**config.mk**
```make
export PLATFORM = asap7
export DESIGN_NAME = counter_bank_scheduler_flat
export DESIGN_NICKNAME = d
export VERILOG_FILES = /design/src/rtl/counter_bank_if.sv /design/src/rtl/counter_bank_scheduler.sv /design/src/flat_wrapper.sv
export SDC_FILE = /design/constraint.sdc
export NUM_CORES = 1
export LEC_CHECK = 0
export BUFFER_PORTS_ARGS = -buffer_cell BUFx3_ASAP7_75t_R
export CORE_UTILIZATION = 57
export CORNER = BC
export CTS_CLUSTER_SIZE = 30
export DETAILED_ROUTE_END_ITERATION = 12
export PLACE_DENSITY = 0.83
export SKIP_CTS_REPAIR_TIMING = 1
export SYNTH_ARGS = -nofsm -noshare
export SYNTH_HDL_FRONTEND = slang
export SYNTH_SLANG_ARGS = --single-unit
```
**constraint.sdc**
```tcl
# times in ps, capacitances in fF
create_clock -name clk -period 310 [get_ports clk]
set_input_delay 15.5 -clock clk [delete_from_list [all_inputs] [get_ports clk]]
set_output_delay 15.5 -clock clk [all_outputs]
set_load 1 [all_outputs]
```
**src/rtl/counter_bank_if.sv**
```systemverilog
// Command/status bundle between requesters and the counter bank scheduler.
// The master side posts commands; the slave side (the scheduler) grants them
// and publishes the counter state.
interface counter_bank_if #(
  parameter int SIZE    = 10,
  parameter int NUM_REQ = 2
);
  localparam int IDW = (NUM_REQ > 1) ? $clog2(NUM_REQ) : 1;

  logic                      en;
  logic [NUM_REQ-1:0]        req_valid;
  logic [2*NUM_REQ-1:0]      req_op;
  logic [SIZE*NUM_REQ-1:0]   req_data;
  logic [NUM_REQ-1:0]        req_ready;
  logic [SIZE*NUM_REQ-1:0]   cnt;
  logic [NUM_REQ-1:0]        wrap;
  logic [SIZE-1:0]           sum;
  logic                      done_valid;
  logic [IDW-1:0]            done_id;

  modport master (
    output en, req_valid, req_op, req_data,
    input  req_ready, cnt, wrap, sum, done_valid, done_id
  );

  modport slave (
    input  en, req_valid, req_op, req_data,
    output req_ready, cnt, wrap, sum, done_valid, done_id
  );
endinterface

```
**src/rtl/counter_bank_scheduler.sv**
```systemverilog
// Round-robin scheduler for a bank of counters sharing one update path.
// One command per cycle is granted (inc/dec/clear/load) to the first valid
// requester at or after the round-robin pointer. A registered modular sum of
// all counters trails the counter registers by one cycle.
module counter_bank_scheduler #(
  parameter int SIZE    = 10,
  parameter int NUM_REQ = 2
) (
  input  logic           clk,
  input  logic           rst,
  counter_bank_if.slave  bus
);
  localparam int IDW = (NUM_REQ > 1) ? $clog2(NUM_REQ) : 1;
  typedef logic [IDW-1:0] id_t;

  localparam logic [SIZE-1:0] CNT_ONE = {{(SIZE-1){1'b0}}, 1'b1};
  localparam logic [SIZE-1:0] CNT_MAX = {SIZE{1'b1}};
  localparam logic [SIZE-1:0] CNT_ZERO = {SIZE{1'b0}};

  logic [SIZE-1:0]    cnt_q [NUM_REQ];
  logic [NUM_REQ-1:0] wrap_q;
  logic [SIZE-1:0]    sum_q;
  logic               done_valid_q;
  id_t                done_id_q;
  id_t                rr_ptr_q;

  logic [NUM_REQ-1:0] grant_d;
  logic               grant_any_d;
  id_t                grant_id_d;
  logic [1:0]         grant_op_d;
  logic [SIZE-1:0]    grant_data_d;
  id_t                rr_next_d;
  logic [SIZE-1:0]    sum_d;

  // Index of the k-th candidate after the round-robin pointer, modulo NUM_REQ.
  function automatic id_t rr_index(input id_t base, input int k);
    int s;
    s = int'(base) + k;
    if (s >= NUM_REQ) begin
      s = s - NUM_REQ;
    end else begin
      s = s;
    end
    return id_t'(s);
  endfunction

  // Pick the first valid requester starting at the pointer; reset and en=0 block grants.
  always_comb begin
    grant_d      = '0;
    grant_any_d  = 1'b0;
    grant_id_d   = '0;
    grant_op_d   = 2'b00;
    grant_data_d = '0;
    if (!rst && bus.en) begin
      for (int k = 0; k < NUM_REQ; k++) begin
        if (!grant_any_d && bus.req_valid[rr_index(rr_ptr_q, k)]) begin
          grant_any_d  = 1'b1;
          grant_id_d   = rr_index(rr_ptr_q, k);
          grant_d[grant_id_d] = 1'b1;
          grant_op_d   = bus.req_op[2*int'(grant_id_d) +: 2];
          grant_data_d = bus.req_data[SIZE*int'(grant_id_d) +: SIZE];
        end else begin
          grant_any_d  = grant_any_d;
        end
      end
    end else begin
      grant_any_d = 1'b0;
    end
  end

  // Pointer advances to the requester just after the winner.
  always_comb begin
    rr_next_d = '0;
    if (grant_id_d == id_t'(NUM_REQ - 1)) begin
      rr_next_d = '0;
    end else begin
      rr_next_d = grant_id_d + id_t'(1);
    end
  end

  // Modular sum of the current counter registers.
  always_comb begin
    sum_d = '0;
    for (int i = 0; i < NUM_REQ; i++) begin
      sum_d = sum_d + cnt_q[i];
    end
  end

  // Apply the granted command; reset discards any grant in flight.
  always_ff @(posedge clk) begin
    if (rst) begin
      for (int i = 0; i < NUM_REQ; i++) begin
        cnt_q[i] <= CNT_ZERO;
      end
      wrap_q       <= '0;
      sum_q        <= CNT_ZERO;
      done_valid_q <= 1'b0;
      done_id_q    <= '0;
      rr_ptr_q     <= '0;
    end else begin
      sum_q <= sum_d;
      if (grant_any_d) begin
        case (grant_op_d)
          2'b00: begin
            cnt_q[grant_id_d] <= cnt_q[grant_id_d] + CNT_ONE;
            if (cnt_q[grant_id_d] == CNT_MAX) begin
              wrap_q[grant_id_d] <= 1'b1;
            end
          end
          2'b01: begin
            cnt_q[grant_id_d] <= cnt_q[grant_id_d] - CNT_ONE;
            if (cnt_q[grant_id_d] == CNT_ZERO) begin
              wrap_q[grant_id_d] <= 1'b1;
            end
          end
          2'b10: begin
            cnt_q[grant_id_d]  <= CNT_ZERO;
            wrap_q[grant_id_d] <= 1'b0;
          end
          2'b11: begin
            cnt_q[grant_id_d] <= grant_data_d;
          end
          default: begin
            cnt_q[grant_id_d] <= cnt_q[grant_id_d];
          end
        endcase
        rr_ptr_q     <= rr_next_d;
        done_valid_q <= 1'b1;
        done_id_q    <= grant_id_d;
      end else begin
        done_valid_q <= 1'b0;
      end
    end
  end

  for (genvar g = 0; g < NUM_REQ; g++) begin : g_cnt_out
    assign bus.cnt[g*SIZE +: SIZE] = cnt_q[g];
  end

  assign bus.req_ready  = grant_d;
  assign bus.wrap       = wrap_q;
  assign bus.sum        = sum_q;
  assign bus.done_valid = done_valid_q;
  assign bus.done_id    = done_id_q;
endmodule

```
**src/flat_wrapper.sv**
```systemverilog
// flat-port wrapper written by rule: the top's interface ports become plain ports
module counter_bank_scheduler_flat 
#(
  parameter int SIZE    = 10,
  parameter int NUM_REQ = 2
)
  (clk, rst, bus_en, bus_req_valid, bus_req_op, bus_req_data, bus_req_ready, bus_cnt, bus_wrap, bus_sum, bus_done_valid, bus_done_id);
  counter_bank_if #(.SIZE(SIZE), .NUM_REQ(NUM_REQ)) bus_i ();
  input  logic clk;
  input  logic rst;
  input wire logic [$bits(bus_i.en)-1:0] bus_en;
  input wire logic [$bits(bus_i.req_valid)-1:0] bus_req_valid;
  input wire logic [$bits(bus_i.req_op)-1:0] bus_req_op;
  input wire logic [$bits(bus_i.req_data)-1:0] bus_req_data;
  output wire logic [$bits(bus_i.req_ready)-1:0] bus_req_ready;
  output wire logic [$bits(bus_i.cnt)-1:0] bus_cnt;
  output wire logic [$bits(bus_i.wrap)-1:0] bus_wrap;
  output wire logic [$bits(bus_i.sum)-1:0] bus_sum;
  output wire logic [$bits(bus_i.done_valid)-1:0] bus_done_valid;
  output wire logic [$bits(bus_i.done_id)-1:0] bus_done_id;
  assign bus_i.en = bus_en;
  assign bus_i.req_valid = bus_req_valid;
  assign bus_i.req_op = bus_req_op;
  assign bus_i.req_data = bus_req_data;
  assign bus_req_ready = bus_i.req_ready;
  assign bus_cnt = bus_i.cnt;
  assign bus_wrap = bus_i.wrap;
  assign bus_sum = bus_i.sum;
  assign bus_done_valid = bus_i.done_valid;
  assign bus_done_id = bus_i.done_id;
  counter_bank_scheduler #(.SIZE(SIZE), .NUM_REQ(NUM_REQ)) u_core (.clk(clk), .rst(rst), .bus(bus_i));
endmodule
```
; After elaboration in Yosys (flattened, before gate mapping)
; Memory sizes are Yosys's and may differ from the RTL's.
; Index checks and enable logic that the tools add are counted.
[word_totals]
ff_bits = 15
mem_bits_ro = 0
ramBits = 20
out_inout_bits = 36
input_bits = 29
word_cells = 118
latch_bits = 0
n_memories = 1
[classes]
add_sub_neg = 7
reduce_logical = 12
n_eq_ne = 6
shifts = 4
n_lt_le_gt_ge = 10
bitwise = 7
div = 0
multipliers = 2
mux = 64
[memory_table]
columns = memory, depth, word_bits, rd, rd_ports_with_merged_regs, wr, line
row1 = u_core.cnt_q, 2, 10, 3, 0, 2, counter_bank_scheduler.sv:20  ; logic [SIZE-1:0] cnt_q [NUM_REQ];
[op_table]
columns = op, count
row1 = $mux 10, 7
row2 = $shiftx 20x32->10, 2
row3 = $mux 1, 44
row4 = $mux 2, 9
row5 = $add 10x1->10 const B, 1
row6 = $add 10x10->10, 1
row7 = $eq 10x10->1 const B, 1
row8 = $logic_not 10->1, 1
row9 = $lt 1x2->1 const B, 5
row10 = $reduce_or 10->1, 1
row11 = $sub 10x1->10 const B, 1
row12 = $mul 3x1->4 const A, 2
row13 = $shiftx 4x3->2, 2
row14 = $pmux 2 s3, 1
row15 = $logic_and 1x1->1, 5
row16 = $eq 2x2->1 const B, 2
row17 = $ne 2x1->1 const B, 2
row18 = $or 2x2->2, 2
row19 = $reduce_and 4->1, 1
row20 = $demux 1 s1, 3
row21 = $ge 1x1->1 const B, 3
row22 = $or 1x1->1, 3
row23 = $reduce_bool 3->1, 1
row24 = $add 1x1->2 const B, 1
row25 = other kinds (9), 11

; Depth between registers and ports, before layout
[logic_depth]
depth_word = 24
depth_mapped = 15
mapped_depth_nobuf = 14

; Worst setup path after synthesis
; No wires, ideal clock.
[synth_path]
path_kind = register to register
start = memory u_core.cnt_q[1][0]
end = register u_core.sum_q[8], in the netlist u_core.bus.sum[8]
synth_period_minus_slack_ps = 297.7
stages_incl_launch_ff = 16
setup_ps = 15.0
path_buffers = 1
required_time_ps = 295.0
t_arrival_ps = 282.7
slack_ps = 12.3
cell_sequence = DFFHQNx1 BUFx2 NOR2x1 FAx1 INVx1 FAx1 INVx1 FAx1 INVx1 FAx1 INVx1 FAx1 MAJx2 MAJx2 XNOR2x2 AND2x2
[synth_rtl]
columns = item, line
row1 = from (decl), counter_bank_scheduler.sv:20
row2 = to (signal assigned), counter_bank_scheduler.sv:101  ; sum_q <= sum_d;
row3 = to (decl), counter_bank_scheduler.sv:22  ; logic [SIZE-1:0] sum_q;

==> results by group <==
Outcome
  – Status: finished clean

Yosys
  – Netlist area before placement: 44.4 µm²
  – Synth area leaders: DFFHQNx1 23%, AO21x1 8.1%, OA21x2 5.8%, INVx1 5.0%, BUFx2 4.4%
  – Ys Warns: 1
  – Top FF cell, synth: DFFHQNx1
  – Post-synth top area share: 0.230
  – Unique cell type count in the Yosys netlist: 41
  – Synth Register Bits: 35
  – Post-synth top cells: 51 x INVx1, 41 x AO21x1, 35 x DFFHQNx1
  – Syn_area_per_cell: 0.117 µm²
  – Ys async rst share: 0
  – Most frequent cell after synthesis: INVx1
  – Leading area contributor after synthesis: DFFHQNx1
  – Syn_nets: 414
  – Syn Inst Count: 379
  – Seq/Total Area, Yosys: 0.230

Layout
  – Filler instances: 428
  – P&R area growth vs syn: 18.8%
  – Final cell count without fillers: 509
  – Final nets: 479
  – Multi-input gate area: 29.3 µm²
  – # diodes: 0
  – Fin area: 52.7 µm²
  – Layout cell share with drive strength beyond 1: 0.440
  – Core Util, Final: 0.697
  – Register area: 10.2 µm²

Drt
  – Wire length on M3: 578 µm
  – DRC viols: 0
  – Remaining antenna violation count: 0
  – DRT iter0 DRCs: 134
  – DR vias: 3,938
  – WL M2: 343 µm
  – Final WL: 1120 µm
  – Vias per cell: 7.74
  – WL per Instance: 2.20 µm
  – Drt first pass iters: 4
  – DR WL M4: 136 µm

Global route
  – Largest net degree at the start of global routing: 25
  – Gr ovfl total: 0
  – Vias in the first global route: 3,710
  – GR Util All Layers: 0.119
  – First-pass GRT wire length: 1740 µm

Place
  – Dpl cells: 499
  – Port bufs: 64
  – GP Congestion: 0.591
  – DPL Wire Length: 865 µm
  – Post-DP Area: 51.5 µm²

Pwr
  – Worst VDD drop: 0.00382 V
  – Leak: 36.0 nW
  – PD cells: 10,600 mW/mm²
  – NetSw: 0.181 mW
  – Seq pwr share: 0.367
  – Internal Power: 0.379 mW
  – Comb pwr share: 0.376
  – Switch share: 0.323
  – Clk network pwr share: 0.257
  – Pwr Total: 0.560 mW

Setup path
  – Worst-path fanout max: 3
  – RR Startpoint: u_core.cnt_q[0][1]$_SDFFCE_PN0P_
  – Cell with the most instances on the worst path: FAx1
  – Setup CP Type: reg -> reg
  – Data required, critical path: 344 ps
  – Max stage delay cell, worst path: DFFHQNx1
  – Buf/Inv on CP: 5
  – CP Cell Sequence: INVx2, FAx1, INVx1, FAx1, INVx1, FAx1, INVx1, FAx1, INVx1, FAx1, MAJx2, MAJx2, XNOR2x2, AND2x2
  – Startpoint Class: flop
  – Levels on crit path: 14
  – Reg2reg path depth: 14
  – CP Launch Point: u_core.cnt_q[0][1]$_SDFFCE_PN0P_
  – Top delay family on crit path: adder cells
  – Crit path DAT: 336 ps
  – Crit path capture type: flop
  – Slowest stage delay, CP: 49 ps

STA
  – Clk_skew: 4.88 ps
  – Peak Freq: 3310 MHz
  – Final setup violation count: 0
  – Final hold viol count: 0
  – Count of pins over their slew limit: 0
  – Final worst path period need: 302 ps
  – Actual slew at the worst max-slew pin: 72.2 ps
  – Final Cycle Share: 0.975
  – Unrepaired setup endpoints after global routing: yes
  – Slew headroom: 0.774

Clock network
  – CTS tree: done
  – CTS root buf: BUFx2
  – CTS H-tree depth: 2
  – Worst-Skew Late Latency: 41 ps
  – Clk buf depth: 2
  – TritonCTS Buffers: 5
  – Clock sinks: 35
  – Reg clk slew, reported paths: 30 ps

Die
  – Die Ht: 10.8 µm
  – Core Rows: 32
  – Die W: 10.8 µm
  – Core area: 75.6 µm²
  – Num ports: 65
  – Die Area: 117 µm²
  – Starting Density: 0.587

Job
  – Max cap viols: 0

Hold path
  – Hold path startpoint: bus_req_valid[1]
  – Min-Delay Path Depth: 2
  – Worst min path class: in -> reg
## path summary, 6_finish.rpt
kind / end / slack [ps]
setup / recovery: u_core.bus.sum[8]$_SDFF_PP0_ / 8
hold / removal: u_core.bus.done_id$_SDFFE_PP0P_ / 3
setup reg to reg: u_core.bus.sum[8]$_SDFF_PP0_ / 8
hold reg to reg: u_core.bus.wrap[1]$_SDFFE_PP0P_ / 50
## stage by stage
step | hold slack (ps) | setup slack [ps] | setup TNS, ps
global route | 0.472 | -3.29 | -3.29
detailed placement | 42.4 | 6.96 | 0
floorplan | 28.7 | 12.3 | 0
CTS | -3.33 | 7.23 | 0
global placement | 42.4 | 14.6 | 0
finish | 2.66 | 7.81 | 0
## worst reg2reg max path: stages (launching register included)
cell and delay [ps]:
DFFHQNx1 49, INVx2 12, FAx1 18, INVx1 12
FAx1 18, INVx1 12, FAx1 17, INVx1 14
FAx1 26, INVx1 16, FAx1 26, MAJx2 23
MAJx2 18, XNOR2x2 20, AND2x2 14
## cell families (layout without fill, tap and decap cells)
logic type	after synthesis	after routing	share of synthesized area
AND/OR/NAND/NOR	116	116	0.255
XOR/XNOR	17	17	0.0618
AO/OA/AOI/OAI	114	114	0.298
adder cells (fa/ha/maj)	12	12	0.0454
buffers and inverters	85	151	0.109
flip-flops	35	35	0.230
## layout by cell type (no fill, tap or decap), drive strengths merged, types with 5 or more instances in the layout
master  Yosys  final
AND2       19     19
XNOR2      13     13
OR5         8      8
NAND2      10     10
AO21       42     42
BUF        31     96
AND5       13     13
AND4        9      9
OA211       7      7
DFFHQN     35     35
AO32       11     11
AO211       5      5
INV        54     55
AND3       16     16
FA          6      6
NOR2       10     10
MAJ         6      6
OR2         6      6
OR4         9      9
OA21       25     25
OR3        14     14
OAI21       8      8
## state kept, by name (all words and copies together) (netlist names)
name                   count
u_core.bus.done_id         1
u_core.bus.done_valid      1
u_core.bus.sum            10
u_core.bus.wrap            2
u_core.cnt_q              20
u_core.rr_ptr_q            1
## power groups by stage
| stage | Clock, mW | Sequential (mW) | Combinational, mW |
|---|---|---|---|
| 5_1_grt | 0.150 | 0.206 | 0.217 |
| 3_3_place_gp | 0 | 0.211 | 0.206 |
| 6_report | 0.144 | 0.205 | 0.211 |
| 4_1_cts | 0.145 | 0.205 | 0.209 |
| 3_5_place_dp | 0 | 0.212 | 0.208 |
| 2_1_floorplan | 0 | 0.206 | 0.162 |
## cell type report
class / count / share of cell area
multi-input combinational: 259 / 0.556
inverter: 54 / 0.0471
clock buffer: 7 / 0.0174
tap: 64 / 0.0354
sequential: 35 / 0.194
timing repair buffer: 89 / 0.148
clock inverter: 1 / 0.00194
## per-layer routing
layer,track usage,part of all wire,vias to the layer above
M5,0.0419,0.053,0
M6,0,0,0
M7,0,0,-
M3,0.258,0.52,354
M2,0.244,0.31,2049
M1,-,-,1468
M4,0.0314,0.12,67
No activity file was read; power rests on OpenSTA's default activity.
